--- config.mk ---
export PLATFORM = asap7
export DESIGN_NAME = cmd_assembler_flat
export DESIGN_NICKNAME = d
export VERILOG_FILES = /design/src/rtl/cmd_assembler_pkg.sv /design/src/rtl/cmd_assembler_if.sv /design/src/rtl/cmd_assembler.sv /design/src/flat_wrapper.sv
export SDC_FILE = /design/constraint.sdc
export NUM_CORES = 1
export LEC_CHECK = 0
export BUFFER_PORTS_ARGS = -buffer_cell BUFx2_ASAP7_75t_R
export CORE_MARGIN = 1.2
export CORE_UTILIZATION = 40
export CORNER = BC
export CTS_CLUSTER_SIZE = 25
export DETAILED_ROUTE_END_ITERATION = 10
export GPL_TIMING_DRIVEN = 0
export PLACE_DENSITY_LB_ADDON = 0.08
export SYNTH_ARGS = -nofsm -noshare
export SYNTH_HDL_FRONTEND = slang
export SYNTH_SLANG_ARGS = --single-unit
--- constraint.sdc ---
# times in ps, capacitances in fF
create_clock -name i_clk -period 185 [get_ports i_clk]
set_input_delay 9.25 -clock i_clk [delete_from_list [all_inputs] [get_ports i_clk]]
set_output_delay 9.25 -clock i_clk [all_outputs]
set_load 1 [all_outputs]
--- src/rtl/cmd_assembler_pkg.sv ---
// cmd_pkg: shared command type, host word width, beat count and FSM state encoding for cmd_assembler.
// CMD_W follows cmd_t. BEATS is the number of host words that together cover one command.
package cmd_pkg;
  typedef logic [71:0] cmd_t;
  localparam int CMD_W = $bits(cmd_t);
  localparam int WORD_W = 32;
  localparam int BEATS = (CMD_W + WORD_W - 1) / WORD_W;
  localparam int CNT_W = 16;
  typedef enum logic {COLLECT, PUSH} state_e;
endpackage

--- src/rtl/cmd_assembler_if.sv ---
// cmd_assembler_if: host word stream, command FIFO write side and status of cmd_assembler.
// master: host/FIFO side, which drives i_valid, i_word, i_abort and i_fifo_full.
// slave: assembler side, which drives o_ready, o_write, o_cmd, o_busy, o_cmd_count and o_err.
interface cmd_assembler_if;
  import cmd_pkg::*;
  logic i_valid;
  logic [WORD_W-1:0] i_word;
  logic o_ready;
  logic i_abort;
  logic o_write;
  cmd_t o_cmd;
  logic i_fifo_full;
  logic o_busy;
  logic [CNT_W-1:0] o_cmd_count;
  logic o_err;
  modport master (output i_valid, i_word, i_abort, i_fifo_full,
                  input o_ready, o_write, o_cmd, o_busy, o_cmd_count, o_err);
  modport slave (input i_valid, i_word, i_abort, i_fifo_full,
                 output o_ready, o_write, o_cmd, o_busy, o_cmd_count, o_err);
endinterface

--- src/rtl/cmd_assembler.sv ---
// cmd_assembler: packs LSB-first host words into commands and writes each command into the command FIFO.
// Ports: i_clk; i_rstn (asynchronous, active-low); bus (slave): i_valid/i_word/o_ready/i_abort form the host stream,
// o_write/o_cmd/i_fifo_full form the FIFO write side, and o_busy/o_cmd_count/o_err report status.
// Option: CMD_ASM_CHECKSUM_EN adds a trailing XOR checksum word and the o_err pulse with an internal error counter.
module cmd_assembler
  import cmd_pkg::*;
(
  input logic i_clk,
  input logic i_rstn,
  cmd_assembler_if.slave bus
);
`ifdef CMD_ASM_CHECKSUM_EN
  localparam int NB = BEATS + 1;
`else
  localparam int NB = BEATS;
`endif
  localparam int BW = $clog2(NB);
  localparam logic [BW-1:0] LAST = BW'(NB - 1);
  state_e state, state_n;
  logic live, acc, fin, ok, write;
  logic [BW-1:0] beat;
  logic [BEATS*WORD_W-1:0] shreg, sh_n;
  cmd_t cmd_q, last_q;
  logic [CNT_W-1:0] count;
  // live holds o_ready low during reset and for the edge that releases it.
  assign bus.o_ready = live && state == COLLECT;
  // An abort in COLLECT wins over a beat presented in the same cycle.
  assign acc = bus.o_ready && bus.i_valid && !bus.i_abort;
  assign fin = acc && beat == LAST;
  assign bus.o_write = write;
  // o_cmd only moves when a write happens, so the FIFO sees stable data between pushes.
  assign bus.o_cmd = write ? cmd_q : last_q;
  assign bus.o_busy = beat != '0 || state == PUSH;
  assign bus.o_cmd_count = count;
`ifdef CMD_ASM_CHECKSUM_EN
  logic [WORD_W-1:0] csum;
  logic err_q;
  logic [CNT_W-1:0] err_cnt;
  // The checksum covers the full data words, including the unused high bits of the last one.
  always_comb begin
    csum = '0;
    for (int k = 0; k < BEATS; k++) csum ^= shreg[k*WORD_W +: WORD_W];
  end
  assign ok = csum == bus.i_word;
  assign bus.o_err = err_q;
  always_ff @(posedge i_clk or negedge i_rstn)
    if (!i_rstn) begin
      err_q <= 1'b0;
      err_cnt <= '0;
    end else begin
      err_q <= fin && !ok;
      if (fin && !ok && err_cnt != '1) err_cnt <= err_cnt + 1'b1;
    end
`else
  assign ok = 1'b1;
  assign bus.o_err = 1'b0;
`endif
  // The checksum word never lands in the shift register; only data beats are stored.
  always_comb begin
    sh_n = shreg;
    if (beat < BW'(BEATS)) sh_n[beat*WORD_W +: WORD_W] = bus.i_word;
  end
  always_comb begin
    write = state == PUSH && !bus.i_fifo_full;
    state_n = state == PUSH ? (write ? COLLECT : PUSH) : (fin && ok ? PUSH : COLLECT);
  end
  always_ff @(posedge i_clk or negedge i_rstn)
    if (!i_rstn) state <= COLLECT;
    else state <= state_n;
  always_ff @(posedge i_clk or negedge i_rstn)
    if (!i_rstn) begin
      live <= 1'b0;
      beat <= '0;
      shreg <= '0;
      cmd_q <= '0;
      last_q <= '0;
      count <= '0;
    end else begin
      live <= 1'b1;
      if (state == COLLECT && bus.i_abort) begin
        beat <= '0;
        shreg <= '0;
      end else if (fin) begin
        beat <= '0;
        shreg <= '0;
        if (ok) cmd_q <= sh_n[CMD_W-1:0];
      end else if (acc) begin
        beat <= beat + 1'b1;
        shreg <= sh_n;
      end
      if (write) begin
        last_q <= cmd_q;
        if (count != '1) count <= count + 1'b1;
      end
    end
endmodule

--- src/flat_wrapper.sv ---
// flat-port wrapper written by rule: the top's interface ports become plain ports
module cmd_assembler_flat import cmd_pkg::*;
  (i_clk, i_rstn, bus_i_valid, bus_i_word, bus_i_abort, bus_i_fifo_full, bus_o_ready, bus_o_write, bus_o_cmd, bus_o_busy, bus_o_cmd_count, bus_o_err);
  cmd_assembler_if bus_i ();
  input logic i_clk;
  input logic i_rstn;
  input wire logic [$bits(bus_i.i_valid)-1:0] bus_i_valid;
  input wire logic [$bits(bus_i.i_word)-1:0] bus_i_word;
  input wire logic [$bits(bus_i.i_abort)-1:0] bus_i_abort;
  input wire logic [$bits(bus_i.i_fifo_full)-1:0] bus_i_fifo_full;
  output wire logic [$bits(bus_i.o_ready)-1:0] bus_o_ready;
  output wire logic [$bits(bus_i.o_write)-1:0] bus_o_write;
  output wire logic [$bits(bus_i.o_cmd)-1:0] bus_o_cmd;
  output wire logic [$bits(bus_i.o_busy)-1:0] bus_o_busy;
  output wire logic [$bits(bus_i.o_cmd_count)-1:0] bus_o_cmd_count;
  output wire logic [$bits(bus_i.o_err)-1:0] bus_o_err;
  assign bus_i.i_valid = bus_i_valid;
  assign bus_i.i_word = bus_i_word;
  assign bus_i.i_abort = bus_i_abort;
  assign bus_i.i_fifo_full = bus_i_fifo_full;
  assign bus_o_ready = bus_i.o_ready;
  assign bus_o_write = bus_i.o_write;
  assign bus_o_cmd = bus_i.o_cmd;
  assign bus_o_busy = bus_i.o_busy;
  assign bus_o_cmd_count = bus_i.o_cmd_count;
  assign bus_o_err = bus_i.o_err;
  cmd_assembler u_core (.i_clk(i_clk), .i_rstn(i_rstn), .bus(bus_i));
endmodule
# Word-level counts from Yosys, hierarchy flattened
# Index checks and enable logic that the tools add are counted.
[op_classes]
add_sub_neg = 3
n_lt_le_gt_ge = 1
eq_ne = 2
n_shift = 2
mux = 12
bitwise = 2
n_reduce_logical = 15
[ops]
columns = ["op", "count"]
rows = [
  ["96-bit two-way mux", 4],
  ["96-bit bitwise mux", 1],
  ["32-bit by 34-bit variable shift with 96-bit output, first input constant", 1],
  ["32-bit by 34-bit variable part select with 96-bit output", 1],
  ["72-bit two-way mux", 1],
  ["7-bit negator with 34-bit output", 1],
  ["16-bit by 1-bit adder with 16-bit output, second input constant", 1],
  ["16-bit != test, second input constant", 1],
  ["1-bit logical AND", 6],
  ["2-bit two-way mux", 3],
  ["2-bit AND reduction", 3],
  ["3-bit nonzero test", 2],
  ["1-bit two-way mux", 3],
  ["2-bit by 1-bit adder with 2-bit output, second input constant", 1],
  ["2-bit == test, second input constant", 1],
  ["1-bit zero test", 2],
  ["2-bit less-than comparator, second input constant", 1],
  ["1-bit inverter", 2],
  ["2-bit nonzero test", 1],
  ["1-bit logical OR", 1],
]
[totals]
ff_bits = 260
input_bits = 37
out_inout_bits = 92
elab_cells = 45

# Depth between registers and ports, before layout
# Gate-level depths: netlist (run 1).
[depth]
depth_word = 7
depth_mapped = 7

# Least setup slack after synthesis (run 1)
# Ideal clock, no wire load.
[synth_path]
kind = "reg2reg"
start = "register u_core.count[0], in the netlist u_core.bus.o_cmd_count[0]"
end = "register u_core.count[14], in the netlist u_core.bus.o_cmd_count[14]"
arrival_time_ps = 173.2
required_time_ps = 170.3
slack_ps = -2.9
stages_incl_launch_ff = 5
path_buffers = 0
cell_sequence = "DFFASRHQNx1 > OR4x2 > NOR2x1 > AND5x1 > XNOR2x2"
[synth_via]
elab_chain_len = 2
word_cells_on_any_way = 3
cone_classes = "add/sub (1); eq/ne (1); reduce/logical (1)"
[synth_lines]
columns = ["element", "line", "text"]
rows = [
  ["start: declaration", "cmd_assembler.sv:24", "logic [CNT_W-1:0] count;"],
  ["start signal: assignment", "cmd_assembler.sv:93", "if (count != '1) count <= count + 1'b1;"],
  ["parallel branches: the longest is 2 deep, another holds 16-bit by 1-bit adder with 16-bit output", "--", ""],
]
# Several ways; the timed one is not identified.
# A chain may end at the register's enable or synchronous reset.

# Worst setup path after layout (run 1)
[layout_path]
start = "register u_core.state"
end = "output bus_o_cmd[4]"
[layout_via]
elab_chain_len = 2
[layout_lines]
columns = ["element", "line", "text"]
rows = [
  ["start: declaration", "cmd_assembler.sv:19", "state_e state, state_n;"],
  ["start signal: assignment", "cmd_assembler.sv:69", "else state <= state_n;"],
  ["1-bit logical AND", "cmd_assembler.sv:64", "write = state == PUSH && !bus.i_fifo_full;"],
  ["72-bit two-way mux", "--", ""],
  ["end: declaration", "flat_wrapper.sv:13", "output wire logic [$bits(bus_i.o_cmd)-1:0] bus_o_cmd;"],
]
# No other way between the ends.

==> qor.txt, run 1 <==
Most common cell after layout, fill and taps aside: BUFx2
Commonest non-fill, non-tap cells in the layout: BUFx2, TIEHIx1, DFFASRHQNx1
N_diodes: 0
CTS max path bufs: 3
Filler instances: 2038
Busiest grt layer: M2
Pint: 3.40 mW
Via/cell ratio: 6.91
Final setup viols: 217
Area Growth Syn to Fin: 36.9%
Peak VDD IR: 6.81 mV
Largest net degree at the start of global routing: 85
DR pass1 iterations: 4
Gr ovfl total: 0
Final antenna-violating net count: 0
Critical-path cell list: BUFx6f, OR2x6, INVx6, BUFx12f, BUFx6f, AND2x2, AOI21x1, BUFx2
Port bufs: 127
DP Wirelength: 2570 um
Final WL: 3790 um
Drt wl/cell: 2.26 um
Post-Layout Inst Area: 207 sq um
RSZ-0062 raised after global routing: true
DRC Markers: 0
Crit path time final: 255 ps
Dpl cell area: 175 sq um
Status: complete, but fails checks
Flop pwr share: 0.433
Via count: 11599
Slew Viols, Final: 0
M2 Routed Length: 1490 um
Sw Share: 0.269
Worst path slowest cell: DFFASRHQNx1
GR Util M4: 0.0217
Cts bufs inserted: 28
H-Tree Depth: 1
Synth area leader: DFFASRHQNx1
Final WS setup: -69.6 ps
Mapped Cells: 905
Worst min path class: primary input to flip-flop
GR Util M2: 0.230
Clock Pin Slew Worst Setup and Hold Paths: 12 ps
Vias in the first global route: 10641
TritonCTS clock tree: done
Synth Register Bits: 228
First-pass GRT wire length: 5890 um
Clk sinks: 228
Nature of the critical path startpoint: flip-flop
Pwr Density: 22500 nW/um^2
Max Cap Violations: 0
Fin nets: 1554
Final Hold Viols: 0
Worst Path Class, Setup: flip-flop to output pin
Gpl congestion: 0.567
Tot GR Track Use: 0.0946
Seq/Total Area, Yosys: 0.571
Core area: 372 sq um
M3 GRT Util: 0.193
F_max: 3930 MHz
Clock skew: 5.95 ps
Total power: 4.66 mW
Max-Slew Margin vs Limit: 0.276
Crit path required time: 176 ps
Fraction of layout cells with a size suffix above 1: 0.397
Num ports: 129
Switching power total: 1.25 mW
Clock network fraction of total power: 0.398
Drt first-iter violations: 245
Clock latency on the worst-skew pair: 76 ps
Tcrit/Tclk final: 1.38
Clk root buf: BUFx4
Leak: 123 nW
Warnings from Yosys: 1
Mapped Area: 151 sq um
Tightest Pin Transition: 232 ps
M3 WL: 1890 um
Failing checks: negative setup slack
Num rows: 71
Largest cells by area after synthesis: DFFASRHQNx1, AOI21x1, AND5x1
Worst-path maximum fanout: 7
Share of the synthesized area in the top cell type: 0.571
Distinct cells, synth: 32
Die Area: 478 sq um
Die Y-Extent: 21.9 um
Gate power share: 0.169
CP max stage delay: 45 ps
M4 WL: 308 um
CP dominant cell by count: BUFx6f
Die Wd: 21.9 um
Initial core utilization: 0.407
CP Capture Type: output pin
Post-Syn Area per Cell: 0.167 sq um
DP Worst Slack: -52.7 ps
Worst EP arrival: 245 ps
Worst hold margin: 6.53 ps
[area by class of cell]
cell class / instances / area [sq um] / share of cell area
tap: 142 / 4.14 / 0.0200
sequential: 228 / 86.4 / 0.417
inverter: 100 / 4.46 / 0.0215
buffer: 85 / 9.35 / 0.0451
multi-input combinational: 491 / 55.7 / 0.269
tie: 230 / 10.1 / 0.0486
timing repair buffer: 353 / 28.6 / 0.138
clock buffer: 49 / 8.31 / 0.0401
clock inverter: 1 / 0.0729 / 0.000352
[per-stage QoR]
stage | util | instances | setup TNS (ps)
final | 0.558 | 1679 | -7760
after global routing | 0.558 | 1679 | -9190
after CTS | 0.552 | 1670 | -5870
after detailed placement | 0.472 | 1404 | -4112
after global placement | 0.470 | 1402 | -29125
after floorplan | - | 1133 | 0
[logic make-up (layout without fill, tap and decap cells)]
family,Yosys count,count (layout),synth area share
other cells,2,230,0.000578
buf+inv,185,588,0.0722
compound gates,226,226,0.180
simple gates,254,255,0.165
xor+xnor,10,10,0.0108
flops,228,228,0.571
[registers in the layout, indices dropped and copies added (netlist names)]
register,flops
u_core.beat,2
u_core.bus.o_cmd_count,16
u_core.live,1
u_core.shreg,64
u_core.last_q,72
u_core.state,1
u_core.cmd_q,72
[cell usage after synthesis]
| cell | n |
|---|---|
| AO221x1 | 32 |
| AND2x2 | 69 |
| OR2x2 | 4 |
| AND3x1 | 45 |
| INVx2 | 1 |
| AO21x1 | 11 |
| NOR2x1 | 6 |
| AOI22x1 | 1 |
| OA211x2 | 1 |
| AND4x1 | 37 |
| XNOR2x2 | 8 |
| TIEHIx1 | 1 |
| OR5x1 | 3 |
| OR3x1 | 2 |
| BUFx4f | 1 |
| TIELOx1 | 1 |
| AND5x1 | 66 |
| OR4x2 | 2 |
| BUFx3 | 11 |
| INVx1 | 99 |
| DFFASRHQNx1 | 228 |
| AOI21x1 | 133 |
| AO21x2 | 1 |
| BUFx2 | 71 |
| OA21x2 | 12 |
| OR2x4 | 1 |
| OR4x1 | 8 |
| NAND2x1 | 11 |
| OAI21x1 | 2 |
| BUFx6f | 2 |
| XNOR2x1 | 2 |
| AO22x1 | 33 |
[repair_timing]
action                                  CTS  global route
endpoints found under the setup margin  287           216
hold endpoints to repair                238             0
hold buffers                            181             0
setup buffers                            26             6
cloned                                    9             4
pin swaps                                 8            44
[per-layer routing]
metal  vias up  share of wire
M1        4210              -
M2        6603           0.39
M3         660           0.50
M4         126          0.081
M5           0          0.028
M6           0              0
M7           -              0
[worst paths after layout]
| path | start | cells past startpoint | slack (ps) | to |
|---|---|---|---|---|
| max | u_core.state | 8 | -70 | bus_o_cmd[4] |
| min reg2reg | u_core.last_q[55] | 1 | 37 | u_core.last_q[55] |
| max in group asynchronous | i_rstn | 8 | 59 | u_core.bus.o_cmd_count[10] |
| min | bus_i_abort | 7 | 7 | u_core.beat[1] |
| max reg2reg | u_core.state | 8 | -28 | u_core.shreg[61] |
| min in group asynchronous | i_rstn | 7 | 9 | u_core.shreg[18] |
[critical path: cells and delay by family (launching register included)]
kind,cells,cell delay (ps)
AOI/OAI and AO/OA,1,8
buffers and inverters,5,72
DFF,1,45
and+or+nand+nor,2,37
[power by group through the flow]
stage | logic, mW | clock network [mW] | registers, mW
final | 0.787 | 1.85 | 2.02
after global placement | 0.625 | 0 | 2.07
after floorplan | 0.440 | 0 | 2.03
after detailed placement | 0.638 | 0 | 2.05
after CTS | 0.770 | 1.88 | 2.02
after global routing | 0.833 | 1.94 | 2.03
(Power assumes the default switching activity.)
==> run 2: changes to the inputs <==
- PLACE_DENSITY_LB_ADDON: 0.08 -> 0.15
==> run 2 against run 1 <==
The run still ends with negative setup slack unresolved. Register-to-register slack got worse by 4 ps. Worst hold slack got worse by 0.60 ps. Worst setup slack got worse by 0.24 ps. Wire length fell by 1.6%. First-iteration DRC count rose by 15%. Via count fell by 0.26%. Final cell count rose by 0.12%. Sequential share of layout area fell by 0.29 points. Core utilization rose by 0.39 points. Critical path depth did not move. Die area did not move. Sequential power barely moved. Largest cell class unchanged. Highest routed layer unchanged.
==> qor.txt, run 2 (synthesized netlist as in run 1, its figures left out) <==
First-pass GRT wire length: 5780 um
CP max stage delay: 45 ps
CP Capture Type: output pin
Placed insts: 1404
Leak: 125 nW
M2 Routed Length: 1450 um
Vias in the first global route: 10637
Pwr Density: 21400 nW/um^2
Slew Viols, Final: 0
Worst min path class: primary input to flip-flop
Clock Pin Slew Worst Setup and Hold Paths: 12 ps
Max-Slew Margin vs Limit: 0.512
Drt wl/cell: 2.22 um
RSZ-0062 raised after global routing: true
Biggest regs: u_core.cmd_q (72), u_core.last_q (72), u_core.shreg (64)
Worst EP arrival: 246 ps
Num ports: 129
Via/cell ratio: 6.88
Tcrit/Tclk final: 1.38
Final setup viols: 218
Worst path slowest cell: DFFASRHQNx1
N_diodes: 0
Final Hold Viols: 0
Status: complete, but fails checks
Die Wd: 21.9 um
Final WL: 3730 um
Critical-path cell list: BUFx6f, OR2x6, INVx6, BUFx12f, BUFx12f, AND2x4, AOI21x1, BUFx2
Dpl cell area: 175 sq um
DP Wirelength: 2560 um
Tot GR Track Use: 0.0925
Final antenna-violating net count: 0
Clk sinks: 228
Post-Layout Inst Area: 209 sq um
H-Tree Depth: 1
Clk root buf: BUFx4
Die Y-Extent: 21.9 um
TritonCTS clock tree: done
M3 WL: 1860 um
Port bufs: 127
Core area: 372 sq um
Gr ovfl total: 0
DR pass1 iterations: 4
Worst-path maximum fanout: 10
CP dominant cell by count: BUFx12f
Clock skew: 6.01 ps
Crit path required time: 176 ps
Nature of the critical path startpoint: flip-flop
Fin nets: 1557
Num rows: 71
Total Neg Setup Slack: -8064 ps
Final Non-Filler Cells: 1681
DP Worst Slack: -51.4 ps
Gpl congestion: 0.575
M4 WL: 294 um
Final WS setup: -69.9 ps
Worst Path Class, Setup: flip-flop to output pin
Initial core utilization: 0.407
Failing checks: negative setup slack
Area Growth Syn to Fin: 37.8%
Most common cell after layout, fill and taps aside: BUFx2
Via count: 11569
Cts bufs inserted: 28
Tightest Pin Transition: 156 ps
Die Area: 478 sq um
DRC Markers: 0
F_max: 3920 MHz
Drt first-iter violations: 282
Commonest non-fill, non-tap cells in the layout: BUFx2, TIEHIx1, DFFASRHQNx1
CTS max path bufs: 3
Largest net degree at the start of global routing: 89
Fraction of layout cells with a size suffix above 1: 0.404
Max Cap Violations: 0
Crit path time final: 255 ps
Peak VDD IR: 7.16 mV
Clock latency on the worst-skew pair: 75 ps
run 2: final cells by class:
type / instances / area [sq um]
clock inverter: 1 / 0.102
timing repair buffer: 358 / 30.1
inverter: 100 / 4.48
tie: 230 / 10.1
clock buffer: 48 / 7.17
fill: 1950 / 163
buffer: 84 / 10.1
tap: 142 / 4.14
sequential: 228 / 86.4
multi-input combinational: 490 / 56.0
run 2: timing repair:
action,in CTS,in global routing
endpoints found under the hold margin,229,1
hold buffers,177,1
setup endpoints to repair,287,220
setup buffers,35,4
gates cloned,11,3
pin swaps,19,31
run 2: path summary, 6_finish.rpt:
path / start / endpoint / slack (ps) / cells past startpoint
setup / recovery: u_core.state / bus_o_cmd[30] / -70 / 8
hold / removal: bus_i_valid / u_core.state / 6 / 5
setup reg to reg: u_core.state / u_core.cmd_q[16] / -33 / 10
hold reg to reg: u_core.last_q[14] / u_core.last_q[14] / 37 / 1
max in group asynchronous: i_rstn / u_core.last_q[0] / 28 / 9
min in group asynchronous: i_rstn / u_core.last_q[20] / 15 / 7
run 2: per-stage QoR:
| stage | util | power, mW | hold slack (ps) |
|---|---|---|---|
| detailed placement | 0.472 | 2.69 | 22.8 |
| finish | 0.561 | 4.46 | 5.92 |
| floorplan | - | 2.47 | -7.65 |
| CTS | 0.554 | 4.46 | 0.369 |
| global placement | 0.470 | 2.70 | 26.1 |
| global route | 0.561 | 4.60 | 2.05 |
run 2: metal layers:
layer / vias up / share of wire / GRT usage
M4: 135 / 0.079 / 0.0205
M5: 0 / 0.034 / 0.0206
M3: 692 / 0.50 / 0.187
M7: - / 0 / 0
M1: 4214 / - / -
M2: 6528 / 0.39 / 0.224
M6: 0 / 0 / 0
run 2: critical path, delay by kind of cell (launching register included):
family          cells  cell delay [ps]
buf+inv             5               67
compound gates      1               10
flops               1               45
simple gates        2               37
run 2: where the power goes:
group | switching, mW | internal, mW
sequential | 0.167 | 1.85
combinational | 0.405 | 0.402
clock | 0.663 | 0.970
total | 1.24 | 3.22
==> run 3: changes to the inputs <==
- BUFFER_PORTS_ARGS: -buffer_cell BUFx2_ASAP7_75t_R -> unset
- CORE_UTILIZATION: 40 -> 50
- DONT_BUFFER_PORTS: unset -> 1
==> run 3 against run 2 <==
Final cell count is 1.9% lower. Clock skew hardly changed. Clock power is 8% higher. The flow finishes with violations (negative hold slack, negative setup slack). Critical path depth is 2 lower. Critical endpoint is now bus_o_cmd[70]. Highest routed layer unchanged. Sequential power hardly changed. Largest cell class unchanged. Core utilization is 14 points higher.
==> qor.txt, run 3 (synthesized netlist as in run 1, its figures left out) <==
Status: complete, but fails checks
Failing checks: negative hold slack, negative setup slack
Final setup viols: 214
Clk sinks: 228
Worst min path class: primary input to flip-flop
M2 Routed Length: 1260 um
Die Wd: 19.8 um
Final antenna-violating net count: 0
Sw Share: 0.275
Tot GR Track Use: 0.108
Slew Viols, Final: 0
H-Tree Depth: 1
Num rows: 63
N_diodes: 0
Num ports: 129
DR pass1 iterations: 4
Peak VDD IR: 8.73 mV
Max Cap Violations: 0
Crit path time final: 239 ps
Via/cell ratio: 7.22
Tcrit/Tclk final: 1.29
Pint: 3.32 mW
Most common cell after layout, fill and taps aside: BUFx2
Biggest regs: u_core.cmd_q (72), u_core.last_q (72), u_core.shreg (64)
CP Capture Type: output pin
Largest net degree at the start of global routing: 229
Tightest Pin Transition: 284 ps
Worst-path maximum fanout: 11
Post-Layout Inst Area: 206 sq um
Pwr Density: 22200 nW/um^2
Gr ovfl total: 0
Dpl cell area: 165 sq um
Fraction of layout cells with a size suffix above 1: 0.397
Drt first-iter violations: 377
Clk root buf: BUFx4
Clock latency on the worst-skew pair: 75 ps
TritonCTS clock tree: done
Port bufs: 0
Gpl congestion: 0.576
DP Wirelength: 2320 um
Nature of the critical path startpoint: flip-flop
First-pass GRT wire length: 5540 um
Final WL: 3720 um
DRC Markers: 0
M3 WL: 1890 um
Clock network fraction of total power: 0.385
Fin nets: 1540
Flop pwr share: 0.442
Worst hold margin: -64.6 ps
Clock Pin Slew Worst Setup and Hold Paths: 12 ps
Total power: 4.58 mW
Vias in the first global route: 10441
RSZ-0062 raised after global routing: true
Worst Path Class, Setup: flip-flop to output pin
Initial core utilization: 0.513
Clock skew: 6.06 ps
DP Worst Slack: -35.7 ps
Die Y-Extent: 19.8 um
Cts bufs inserted: 27
Core area: 295 sq um
F_max: 4180 MHz
Drt wl/cell: 2.26 um
Commonest non-fill, non-tap cells in the layout: BUFx2, TIEHIx1, DFFASRHQNx1
Die Area: 392 sq um
Total Neg Setup Slack: -6119 ps
Final Hold Viols: 15
M4 WL: 449 um
Highest metal used: M5
Leak: 123 nW
Gate power share: 0.173
Final WS setup: -54.1 ps
Max-Slew Margin vs Limit: 0.112
Area Growth Syn to Fin: 36.4%
Switching power total: 1.26 mW
Via count: 11899
Crit path required time: 176 ps
CTS max path bufs: 3
Worst EP arrival: 230 ps
[run 3: worst max-delay path, cell delays in order, from the launching register on]
cell	delay (ps)
DFFASRHQNx1	45
BUFx6f	17
OR2x6	21
BUFx6f	19
BUFx12f	18
NAND2x1	8
OA21x2	20
[run 3: power by group through the flow]
| stage | clock (mW) | combinational [mW] | sequential [mW] |
|---|---|---|---|
| floorplan | 0 | 0.440 | 2.03 |
| global placement | 0 | 0.485 | 2.05 |
| detailed placement | 0 | 0.493 | 2.05 |
| CTS | 1.77 | 0.677 | 2.01 |
| global route | 1.83 | 0.831 | 2.03 |
| finish | 1.76 | 0.793 | 2.02 |
[run 3: final cells by class]
cell class / count / area, sq um
multi-input combinational: 491 / 56.1
clock buffer: 46 / 7.71
buffer: 83 / 9.78
sequential: 228 / 86.4
timing repair buffer: 342 / 27.9
clock inverter: 3 / 0.219
fill: 1413 / 88.4
tie: 230 / 10.1
inverter: 100 / 4.48
tap: 126 / 3.67
[run 3: repair_timing]
action | in CTS | in global routing
gates resized for setup | 88 | 123
hold buffers | 267 | 20
hold endpoints to repair | 453 | 140
setup endpoints to repair | 285 | 256
gates cloned | 1 | 18
pin swaps | 5 | 59
setup buffers | 20 | 16
[run 3: worst paths after layout]
kind	from	end	slack [ps]	depth (start not counted)
max in group asynchronous	i_rstn	u_core.last_q[16]	89	6
hold / removal	bus_i_fifo_full	u_core.state	-65	1
hold reg to reg	u_core.cmd_q[14]	u_core.cmd_q[14]	39	1
setup reg to reg	u_core.state	u_core.shreg[16]	-27	8
min in group asynchronous	i_rstn	u_core.shreg[6]	1	6
setup / recovery	u_core.state	bus_o_cmd[70]	-54	6
[run 3: metal layers]
| metal | vias up | track usage |
|---|---|---|
| M1 | 4182 | - |
| M2 | 6650 | 0.253 |
| M3 | 944 | 0.222 |
| M4 | 123 | 0.0331 |
| M5 | 0 | 0.0222 |
| M6 | 0 | 0 |
| M7 | - | 0 |
[run 3: through the flow]
| step | std cells | util |
|---|---|---|
| floorplan | 1133 | - |
| global placement | 1259 | 0.560 |
| detailed placement | 1259 | 0.560 |
| CTS | 1595 | 0.668 |
| global route | 1649 | 0.700 |
| finish | 1649 | 0.700 |
